### config.mk
export PLATFORM = ihp-sg13g2
export DESIGN_NAME = pattern_scheduler
export DESIGN_NICKNAME = d
export VERILOG_FILES = /design/src/rtl/pattern_scheduler.sv
export SDC_FILE = /design/constraint.sdc
export NUM_CORES = 1
export LEC_CHECK = 0
export BUFFER_PORTS_ARGS = -buffer_cell sg13g2_buf_2
export CORE_UTILIZATION = 58
export CTS_CLUSTER_SIZE = 7
export DETAILED_ROUTE_END_ITERATION = 16
export GPL_TIMING_DRIVEN = 0
export PLACE_DENSITY_LB_ADDON = 0.15
export SYNTH_ARGS = -nofsm -noshare
export SYNTH_HDL_FRONTEND = slang
export SYNTH_SLANG_ARGS = --single-unit
### constraint.sdc
create_clock -name pixel_clk -period 1.41 [get_ports pixel_clk]
set_input_delay 0.3525 -clock pixel_clk [delete_from_list [all_inputs] [get_ports pixel_clk]]
set_output_delay 0.3525 -clock pixel_clk [all_outputs]
set_load 0.005 [all_outputs]
### src/rtl/pattern_scheduler.sv
// Frame-synchronous sequencer for the VGA test-pattern generator: selects the
// pattern and animation phase, changing both only at the start of vertical active.
module pattern_scheduler #(
    parameter int NUM_PATTERNS = 4,
    parameter int DWELL_FRAMES = 180,
    parameter int PHASE_MAX    = 179
) (
    input  logic       pixel_clk,
    input  logic       rst,
    input  logic       vact,
    input  logic       auto_en,
    input  logic       step_btn,
    input  logic       pause_btn,
    output logic [2:0] pattern_sel,
    output logic [7:0] phase,
    output logic       frame_start,
    output logic       paused
);

    localparam logic [2:0]  PAT_LAST   = 3'(NUM_PATTERNS - 1);
    localparam logic [15:0] DWELL_LAST = 16'(DWELL_FRAMES - 1);
    localparam logic [7:0]  PHASE_LAST = 8'(PHASE_MAX);

    typedef enum logic {
        ST_RUN   = 1'b0,
        ST_PAUSE = 1'b1
    } state_t;

    logic [1:0] btn_raw;
    logic [1:0] btn_edge;

    assign btn_raw = {pause_btn, step_btn};

    // Two-flop synchronizer plus rising-edge detect for each board button.
    generate
        for (genvar gi = 0; gi < 2; gi++) begin : g_btn
            logic meta_q;
            logic sync_q;
            logic prev_q;

            always_ff @(posedge pixel_clk or posedge rst) begin
                if (rst) begin
                    meta_q <= 1'b0;
                    sync_q <= 1'b0;
                    prev_q <= 1'b0;
                end else begin
                    meta_q <= btn_raw[gi];
                    sync_q <= meta_q;
                    prev_q <= sync_q;
                end
            end

            assign btn_edge[gi] = sync_q & ~prev_q;
        end
    endgenerate

    logic vact_d_q;
    logic fs;

    // vact_d resets high so a frame already in progress at release is ignored.
    always_ff @(posedge pixel_clk or posedge rst) begin
        if (rst) begin
            vact_d_q <= 1'b1;
        end else begin
            vact_d_q <= vact;
        end
    end

    assign fs = vact & ~vact_d_q;

    logic step_pend_q;
    logic step_pend_d;
    logic pause_pend_q;
    logic pause_pend_d;

    always_comb begin
        step_pend_d  = (step_pend_q  & ~fs) | btn_edge[0];
        pause_pend_d = (pause_pend_q & ~fs) | btn_edge[1];
    end

    always_ff @(posedge pixel_clk or posedge rst) begin
        if (rst) begin
            step_pend_q  <= 1'b0;
            pause_pend_q <= 1'b0;
        end else begin
            step_pend_q  <= step_pend_d;
            pause_pend_q <= pause_pend_d;
        end
    end

    state_t state_q;
    state_t state_d;

    always_ff @(posedge pixel_clk or posedge rst) begin
        if (rst) begin
            state_q <= ST_RUN;
        end else begin
            state_q <= state_d;
        end
    end

    always_comb begin
        state_d = state_q;
        if (fs && pause_pend_q) begin
            state_d = (state_q == ST_RUN) ? ST_PAUSE : ST_RUN;
        end
    end

    always_comb begin
        paused = (state_q == ST_PAUSE);
    end

    logic [2:0]  pat_q;
    logic [2:0]  pat_d;
    logic [7:0]  phase_q;
    logic [7:0]  phase_d;
    logic [15:0] dwell_q;
    logic [15:0] dwell_d;
    logic        frame_start_q;
    logic        dwell_expired;
    logic        advance;

    // Counter update uses the state before any pause toggle at this fs.
    always_comb begin
        dwell_expired = (state_q == ST_RUN) && auto_en && (dwell_q == DWELL_LAST);
        advance       = fs && (step_pend_q || dwell_expired);
        pat_d         = pat_q;
        phase_d       = phase_q;
        dwell_d       = dwell_q;
        if (advance) begin
            pat_d   = (pat_q == PAT_LAST) ? 3'd0 : pat_q + 3'd1;
            phase_d = 8'd0;
            dwell_d = 16'd0;
        end else if (fs && (state_q == ST_RUN)) begin
            phase_d = (phase_q == PHASE_LAST) ? 8'd0 : phase_q + 8'd1;
            dwell_d = auto_en ? dwell_q + 16'd1 : 16'd0;
        end
    end

    always_ff @(posedge pixel_clk or posedge rst) begin
        if (rst) begin
            pat_q         <= 3'd0;
            phase_q       <= 8'd0;
            dwell_q       <= 16'd0;
            frame_start_q <= 1'b0;
        end else begin
            pat_q         <= pat_d;
            phase_q       <= phase_d;
            dwell_q       <= dwell_d;
            frame_start_q <= fs;
        end
    end

    assign pattern_sel = pat_q;
    assign phase       = phase_q;
    assign frame_start = frame_start_q;

endmodule
==> flow_summary_export.csv, run 1 <==
group,metric,value,unit
run_status,status,"finished clean",
die,num_rows,19,
die,die_w,111,um
cts,insertion_delay,0.23,ns
die,taps,0,
setup_path,cp.arrival,1.38,ns
synth,synth.top_cell.area_share,56.0,%
die,fp.dieArea,12300,um^2
routing,totalWireLength,5730,um
sta,fin_skew,0.00705,ns
power_and_ir_drop,ir_worst_vdd,3820,uV
global_route,grtUsagemetal4,0.393,%
setup_path,worstSetupPathType,"in2reg",
sta,drv_fanout,0,
power_and_ir_drop,power_density,680,nW/um^2
synth,synth_cell_types,28,
routing,ant_nets,0,
setup_path,crit_required,1.52,ns
final_layout,most-common-layout-cells,"dfrbpq_1, buf_2, nor2_1",
final_layout,final_util,70.2,%
global_route,gr-usage-metal2,19.0,%
die,die_h,111,um
routing,drt_iter0_drc,176,
global_route,overflow,0,
setup_path,critPathCaptureType,"flop",
place,hpwlAfterDp,4050,um
sta,worstMarginPinSlew,0.296,ns
routing,drc,0,
sta,finalCritPeriodShare,90.4,%
synth,synth_seq_cells,38,
routing,wl_metal4,302,um
die,io_pins,19,
final_layout,final_common_cell,"dfrbpq_1",
final_layout,nets,239,
synth,ys_seq_area_share,56.0,%
synth,synth.cell_area,3330,um^2
final_layout,multiInputGateArea,1340,um^2
routing,routedWlPerCell,24.6,um
worst_hold_path,hold_path_depth,0,
flow_run,max_cap_viol_count,0,
cts,cts-buffers-inserted,9,
global_route,grt_usage,6.89,%
routing,wl_metal3,2350,um
synth,syn-mean-instance-area,17.9,um^2
routing,viasPerCell,6.50,
setup_path,r2r_cells,7,
cts,cts_hold_buf,0,
synth,ys.flop_type,"dfrbpq_1",
place,place_congestion,0.465,
routing,wl_metal2,3080,um
sta,max_freq,0.785,GHz
synth,synth_fp_nets,192,
routing,first_pass_iters,4,
synth,syn_inst,186,
global_route,antenna_found_initial,0,
cts,cts_tree,"done",
sta,finalHoldViolCount,0,
sta,max_slew_margin,88.2,%
final_layout,layout-drive-gt1-share,20.6,%
global_route,grt_pass1_wl,9320,um
global_route,grt_busiest_layer,"Metal2",
sta,setup_viol,0,
die,initial_utilization,61.4,%
setup_path,path_max_fanout,8,
synth,ys_top_cells_by_area,"dfrbpq_1, xor2_1, nor2_1, nand3_1, xnor2_1",
setup_path,worst_setup_path_start_kind,"input port",
cts,clock-sinks,38,
sta,final_max_slew_viol_count,0,
power_and_ir_drop,p_total,2.59,mW
global_route,globalRoutemetal3Util,9.48,%
final_layout,diodes,0,
final_layout,fillers,262,
power_and_ir_drop,leakage,119,nW
synth,yosys_warnings,1,
cts,cts_max_path_buffers,2,
synth,yosysTopAreaCell,"dfrbpq_1",
cts,cts_root_buf,"buf_4",
die,core_area,5410,um^2
sta,period_minus_slack,1.27,ns
sta,rsz0062_at_grt,"no",
final_layout,register_area,1860,um^2
worst_hold_path,hold_path.class,"reg2reg",
global_route,grt_max_degree,9,
routing,route.vias.total,1514,
place,io_buffers,18,
cts,clk_pin_slew,0.04,ns
cts,htreeDepth,3,
global_route,grt_pass1_vias,1514,
final_layout,synthToLayoutAreaGrowth,14.3,%
## cells in the mapped netlist, types with 4 or more instances
library cell,count
a21oi_1,6
and2_1,5
and4_1,4
dfrbpq_1,38
inv_1,16
nand2_1,13
nand3_1,13
nand4_1,7
nor2_1,20
nor2b_1,4
nor4_1,7
o21ai_1,7
xnor2_1,8
xor2_1,12
## report_power, final
| part | internal [mW] | switching, mW |
|---|---|---|
| Clock | 0.238 | 0.243 |
| Sequential | 1.64 | 0.0962 |
| Combinational | 0.173 | 0.200 |
| Total | 2.05 | 0.539 |
## worst paths after layout
check / startpoint / to / slack, ns
min in group asynchronous: rst / dwell_q[8]$_DFFE_PP0P_ / 0.50
worst min register to register: g_btn[0].meta_q$_DFF_PP0_ / g_btn[0].sync_q$_DFF_PP0_ / 0.20
worst min-delay path: g_btn[0].meta_q$_DFF_PP0_ / g_btn[0].sync_q$_DFF_PP0_ / 0.20
worst max register to register: paused$_DFFE_PP0P_ / pattern_sel[0]$_DFFE_PP0P_ / 0.14
worst max-delay path: vact / dwell_q[8]$_DFFE_PP0P_ / 0.14
max in group asynchronous: rst / vact_d_q$_DFF_PP1_ / 0.36
## through the flow
stage | hold WS (ns) | worst slack [ns] | cells | setup TNS [ns] | area [um^2]
floorplan | 0.184 | 0.183 | 186 | 0 | 3330
global placement | 0.184 | -0.0795 | 204 | -2.87 | 3490
detailed placement | 0.185 | -0.241 | 216 | -1.52 | 3580
CTS | 0.200 | 0.0176 | 227 | 0 | 3720
global route | 0.187 | 0.0154 | 233 | 0 | 3800
finish | 0.197 | 0.136 | 233 | 0 | 3800
## state kept, by name, summed over array words and instances (netlist names), 2 cells and up
name	cells
g_btn.meta_q	2
pattern_sel	3
g_btn.sync_q	2
phase	8
g_btn.prev_q	2
dwell_q	16
## metal layers
layer	share of wire, %	vias to the layer above
Metal1	-	751
Metal2	54	701
Metal3	41	62
Metal4	5.3	0
Metal5	0	-
## area by class of cell
type	count	area share, %
buffer	5	1.81
clock buffer	9	3.44
clock inverter	2	0.286
inverter	16	2.29
multi-input combinational	127	35.3
sequential	38	49.0
timing repair buffer	36	7.92
## critical path, stage by stage
cell and delay (ns):
buf_2 0.06, nand2_2 0.08, buf_8 0.10, buf_1 0.17, nor4_2 0.12, buf_2 0.15
nand4_1 0.15, xor2_1 0.13, nor2_2 0.05
## kinds of logic after synthesis
logic type | synth area share, %
buf+inv | 4.69
simple gates | 25.5
compound gates | 5.07
flops | 56.0
xor+xnor | 8.73
## repair_timing
item                                    4_1_cts  5_1_grt
gates resized for setup                       0        6
pin swaps                                     1        4
setup buffers                                 0        6
endpoints found under the setup margin        3       16
No activity file was read; power rests on OpenSTA's default activity.
==> run 2: changes to the inputs <==
Settings changed: RECOVER_POWER set to 100, REMOVE_ABC_BUFFERS set to 1.
==> run 2 against run 1 <==
  * Fmax shrank 4.0%
  * First-iteration DRC count shrank 16%
  * Non-clock buffer count is 5 lower
  * Setup slack worse by 0.053 ns
  * Clock-buffer cell count did not move
  * Sequential cell count unchanged
  * Combinational power is 12% lower
  * Clock power is 2% lower
  * Critical path type is now reg2reg
  * Sequential share of layout area rose by 1.7 points
  * Sequential power barely moved
==> flow_summary_export.csv, run 2 (synthesis gave the netlist of run 1 again) <==
group,metric,value,unit
run_status,status,"finished clean",
setup_path,cp.arrival,1.43,ns
final_layout,multiInputGateArea,1300,um^2
power_and_ir_drop,p_total,2.53,mW
final_layout,register_area,1860,um^2
sta,worstMarginPinSlew,0.357,ns
power_and_ir_drop,ir_worst_vdd,3880,uV
cts,cts_tree,"done",
place,dpl-instance-area,3520,um^2
flow_run,max_cap_viol_count,0,
global_route,overflow,0,
final_layout,top_register,"dwell_q",
die,die_w,111,um
sta,final_max_slew_viol_count,0,
setup_path,path_max_fanout,8,
die,die_h,111,um
place,hpwlAfterDp,3780,um
setup_path,critPathMaxStageDelay,0.32,ns
sta,setup_viol,0,
final_layout,nets,234,
final_layout,largest_register_ffs,16,
cts,cts_hold_buf,0,
sta,fin_skew,0.00406,ns
setup_path,r2r-start,"paused$_DFFE_PP0P_",
die,taps,0,
global_route,grt_pass1_wl,8760,um
die,num_rows,19,
worst_hold_path,hold_path.class,"reg2reg",
setup_path,critPathCaptureType,"flop",
final_layout,layout-drive-gt1-share,10.5,%
setup_path,worstSetupPathType,"reg2reg",
setup_path,cp_top_family,"simple AND/OR/NAND/NOR gates",
sta,max_slew_margin,85.8,%
routing,drc,0,
die,initial_utilization,61.4,%
routing,ant_nets,0,
cts,cts_max_path_buffers,2,
global_route,grt_pass1_vias,1435,
cts,htreeDepth,3,
sta,finalCritPeriodShare,94.1,%
die,core_area,5410,um^2
routing,route.vias.total,1417,
routing,routedWlPerCell,23.1,um
setup_path,worst_setup_path_start_kind,"flop",
sta,max_freq,0.754,GHz
setup_path,crit_required,1.51,ns
routing,first_pass_iters,4,
setup_path,cp.buffers_inverters,1,
die,fp.dieArea,12300,um^2
global_route,antenna_found_initial,0,
setup_path,worstPathCellList,"buf_1 > nor2b_2 > nor4_2 > nand4_1 > xor2_1 > nor2_2",
power_and_ir_drop,leakage,125,nW
routing,viasPerCell,6.21,
final_layout,fin_area,3670,um^2
die,io_pins,19,
final_layout,diodes,0,
global_route,grt_max_degree,9,
worst_hold_path,hold_path_depth,0,
final_layout,most-common-layout-cells,"dfrbpq_1, buf_1, nor2_1",
worst_hold_path,min_to,"g_btn[0].sync_q$_DFF_PP0_",
final_layout,fillers,269,
final_layout,synthToLayoutAreaGrowth,10.4,%
cts,cts_root_buf,"buf_4",
setup_path,r2r-end,"dwell_q[8]$_DFFE_PP0P_",
sta,finalHoldViolCount,0,
routing,wl_metal4,147,um
routing,drt_iter0_drc,148,
place,io_buffers,18,
setup_path,r2r_cells,6,
place,place_congestion,0.451,
sta,rsz0062_at_grt,"no",
cts,clk_pin_slew,0.04,ns
routing,wl_metal2,2770,um
sta,drv_fanout,0,
setup_path,r2r_setup_slack,0.08,ns
worst_hold_path,min_from,"g_btn[0].meta_q$_DFF_PP0_",
final_layout,final_common_cell,"dfrbpq_1",
routing,wl_metal3,2340,um
routing,totalWireLength,5270,um
final_layout,final_util,67.9,%
cts,clock-sinks,38,
sta,period_minus_slack,1.33,ns
global_route,grt_usage,6.49,%
cts,cts-buffers-inserted,9,
setup_path,crit_path_top_delay_cell,"nor4_2",
cts,insertion_delay,0.22,ns
sta,fin_setup_tns,0,ns
power_and_ir_drop,power_density,689,nW/um^2
==> run 2: changes by cell type in the layout (fill, tap and decap cells not counted), sizes merged <==
cell,previous run,this run
buf,50,45
==> run 2: area by class of cell <==
class / count / area share [%]
clock buffers: 9 / 3.56
inverters: 16 / 2.37
multi-input cells: 127 / 35.3
repair buffers: 36 / 7.81
flip-flops and latches: 38 / 50.7
clock inverters: 2 / 0.296
==> run 2: how the worst max path moves through the flow <==
stage | from | to | slack, ns | cells after the start
after floorplan | auto_en | dwell_q[12]$_DFFE_PP0P_ | -0.05 | 5
after global routing | paused$_DFFE_PP0P_ | dwell_q[11]$_DFFE_PP0P_ | 0.002 | 6
after global placement | auto_en | dwell_q[13]$_DFFE_PP0P_ | -0.46 | 6
after CTS | paused$_DFFE_PP0P_ | dwell_q[12]$_DFFE_PP0P_ | 0.03 | 7
final | paused$_DFFE_PP0P_ | dwell_q[8]$_DFFE_PP0P_ | 0.08 | 6
after detailed placement | auto_en | dwell_q[12]$_DFFE_PP0P_ | -0.37 | 9
==> run 2: power breakdown <==
part,switching (mW),total [mW],internal [mW]
clock network,0.235,0.473,0.238
logic,0.185,0.328,0.143
registers,0.0925,1.73,1.64
total,0.513,2.53,2.02
==> run 2: timing repair <==
item                       4_1_cts  5_1_grt
setup endpoints to repair       14        9
pin swaps                        1        1
setup buffers                    1        4
resized for setup                3        3
==> run 2: routing by layer <==
metal / track usage, % / vias up / share of wire, %
Metal5: 0 / - / 0.34
Metal1: - / 742 / -
Metal4: 0 / 2 / 2.8
Metal3: 10.0 / 32 / 44
Metal2: 16.8 / 641 / 52
==> run 2: stage by stage <==
stage	worst slack, ns	hold slack [ns]	std cells
6_report	0.0830	0.195	228
3_3_place_gp	-0.456	0.185	199
4_1_cts	0.0267	0.196	224
2_1_floorplan	-0.0494	0.184	181
5_1_grt	0.00220	0.187	228
3_5_place_dp	-0.367	0.185	213
==> run 3: changes to the inputs <==
Settings changed: ABC_CLOCK_PERIOD_IN_PS set to 1410, MAX_ROUTING_LAYER set to Metal4.
==> run 3 against run 2 <==
  * Hold slack is essentially flat
  * Sequential cell count unchanged
  * Register-to-register slack improved by 0.04 ns
  * Setup slack improved by 0.040 ns
  * Sequential share of layout area fell by 0.12 points
  * Critical endpoint unchanged
  * Largest power group unchanged
==> flow_summary_export.csv, run 3 (synthesis gave the netlist of run 1 again) <==
group,metric,value,unit
run_status,status,"finished clean",
global_route,grt_usage,9.14,%
setup_path,critPathMaxStageDelay,0.29,ns
routing,route.vias.total,1404,
setup_path,path_max_fanout,8,
global_route,grt_pass1_vias,1443,
global_route,globalRoutemetal3Util,9.71,%
final_layout,synthToLayoutAreaGrowth,10.7,%
setup_path,r2r_setup_slack,0.12,ns
die,fp.dieArea,12300,um^2
cts,insertion_delay,0.23,ns
die,core_area,5410,um^2
setup_path,r2r_cells,6,
final_layout,largest_register_ffs,16,
setup_path,crit_required,1.52,ns
final_layout,top_register,"dwell_q",
sta,max_slew_margin,85.8,%
setup_path,worst_setup_path_start_kind,"flop",
cts,cts-buffers-inserted,9,
die,die_w,111,um
setup_path,worstSetupEndpoint,"dwell_q[8]$_DFFE_PP0P_",
setup_path,cp_top_family,"simple AND/OR/NAND/NOR gates",
die,io_pins,19,
sta,finalCritPeriodShare,91.3,%
sta,drv_fanout,0,
routing,routedWlPerCell,23.1,um
setup_path,worstPathCellList,"buf_1 > nor2b_2 > nor4_2 > nand4_1 > xor2_1 > nor2_2",
cts,clk_pin_slew,0.04,ns
routing,ant_nets,0,
routing,totalWireLength,5270,um
cts,htreeDepth,3,
die,die_h,111,um
sta,worstMarginPinSlew,0.356,ns
sta,final_max_slew_viol_count,0,
global_route,grtUsagemetal4,0,%
flow_run,max_cap_viol_count,0,
die,taps,0,
routing,drc,0,
sta,finalHoldViolCount,0,
setup_path,critPathCaptureType,"flop",
global_route,grt_busiest_layer,"Metal2",
final_layout,layout-drive-gt1-share,11.4,%
setup_path,cp.arrival,1.39,ns
global_route,antenna_found_initial,0,
final_layout,diodes,0,
cts,clock-sinks,38,
final_layout,nets,234,
cts,cts_hold_buf,0,
setup_path,r2r-start,"paused$_DFFE_PP0P_",
place,hpwlAfterDp,3780,um
worst_hold_path,hold_path.class,"reg2reg",
sta,max_freq,0.777,GHz
sta,setup_viol,0,
setup_path,r2r-end,"dwell_q[8]$_DFFE_PP0P_",
power_and_ir_drop,power_density,687,nW/um^2
routing,viasPerCell,6.16,
routing,first_pass_iters,4,
global_route,grt_max_degree,9,
routing,drt_iter0_drc,157,
global_route,gr-usage-metal2,17.5,%
cts,cts_max_path_buffers,2,
setup_path,cp.depth,6,
power_and_ir_drop,p_total,2.53,mW
setup_path,worstSetupPathType,"reg2reg",
place,place_congestion,0.554,
final_layout,most-common-layout-cells,"dfrbpq_1, buf_1, nor2_1",
sta,fin_skew,0.00540,ns
global_route,grt_pass1_wl,8780,um
die,num_rows,19,
power_and_ir_drop,leakage,125,nW
global_route,overflow,0,
final_layout,final_common_cell,"dfrbpq_1",
die,initial_utilization,61.4,%
place,io_buffers,18,
setup_path,cp.buffers_inverters,1,
cts,cts_root_buf,"buf_4",
final_layout,final_util,68.0,%
cts,cts_tree,"done",
power_and_ir_drop,ir_worst_vdd,3890,uV
setup_path,crit_path_top_delay_cell,"nor4_2",
sta,period_minus_slack,1.29,ns
setup_path,startpoint,"paused$_DFFE_PP0P_",
-- run 3: cell types whose count changed in the layout (fill, tap and decap cells not counted) --
| cell | before | now |
|---|---|---|
| a21oi_2 | 1 | 2 |
| nor2_2 | 2 | 3 |
| nor2_1 | 21 | 20 |
| a21oi_1 | 7 | 6 |
-- run 3: cell type report --
| class | count | area [um^2] |
|---|---|---|
| Inverter | 16 | 87.1 |
| Sequential cell | 38 | 1860 |
| Timing Repair Buffer | 36 | 287 |
| Clock buffer | 9 | 131 |
| Multi-Input combinational cell | 127 | 1300 |
| Fill cell | 268 | 1730 |
| Clock inverter | 2 | 10.9 |
-- run 3: timing repair --
action / CTS / global route
pin swaps: 1 / 2
hold endpoints to repair: 0 / 0
resized for setup: 3 / 3
endpoints found under the setup margin: 14 / 9
setup buffers: 1 / 4
-- run 3: how the worst min path moves through the flow --
stage	slack, ns	endpoint	cells after the start	startpoint
floorplan	0.18	g_btn[0].sync_q$_DFF_PP0_	0	g_btn[0].meta_q$_DFF_PP0_
global placement	0.18	g_btn[0].sync_q$_DFF_PP0_	0	g_btn[0].meta_q$_DFF_PP0_
detailed placement	0.19	g_btn[0].sync_q$_DFF_PP0_	0	g_btn[0].meta_q$_DFF_PP0_
CTS	0.20	g_btn[0].sync_q$_DFF_PP0_	0	g_btn[0].meta_q$_DFF_PP0_
global route	0.18	g_btn[0].meta_q$_DFF_PP0_	1	step_btn
finish	0.19	g_btn[0].sync_q$_DFF_PP0_	0	g_btn[0].meta_q$_DFF_PP0_
-- run 3: where the power goes --
part	internal, mW	switching (mW)	total (mW)
combinational	0.143	0.183	0.326
clock	0.238	0.236	0.474
sequential	1.64	0.0922	1.73
total	2.02	0.511	2.53
-- run 3: metrics by stage --
| stage | instances | area (um^2) | hold WS, ns | setup WS (ns) | TNS, ns |
|---|---|---|---|---|---|
| global placement | 199 | 3420 | 0.185 | -0.456 | -11.44 |
| CTS | 224 | 3670 | 0.196 | 0.0267 | 0 |
| floorplan | 181 | 3260 | 0.184 | -0.0494 | -0.655 |
| global route | 228 | 3680 | 0.183 | -0.00442 | -0.00516 |
| finish | 228 | 3680 | 0.195 | 0.123 | 0 |
| detailed placement | 213 | 3520 | 0.185 | -0.367 | -3.86 |
-- run 3: metal layers --
| layer | part of all wire [%] | vias up | wire, um |
|---|---|---|---|
| Metal3 | 44 | 32 | 2330 |
| Metal2 | 53 | 632 | 2790 |
| Metal1 | - | 740 | - |
| Metal4 | 2.9 | 0 | 155 |
| Metal5 | 0 | - | 0 |
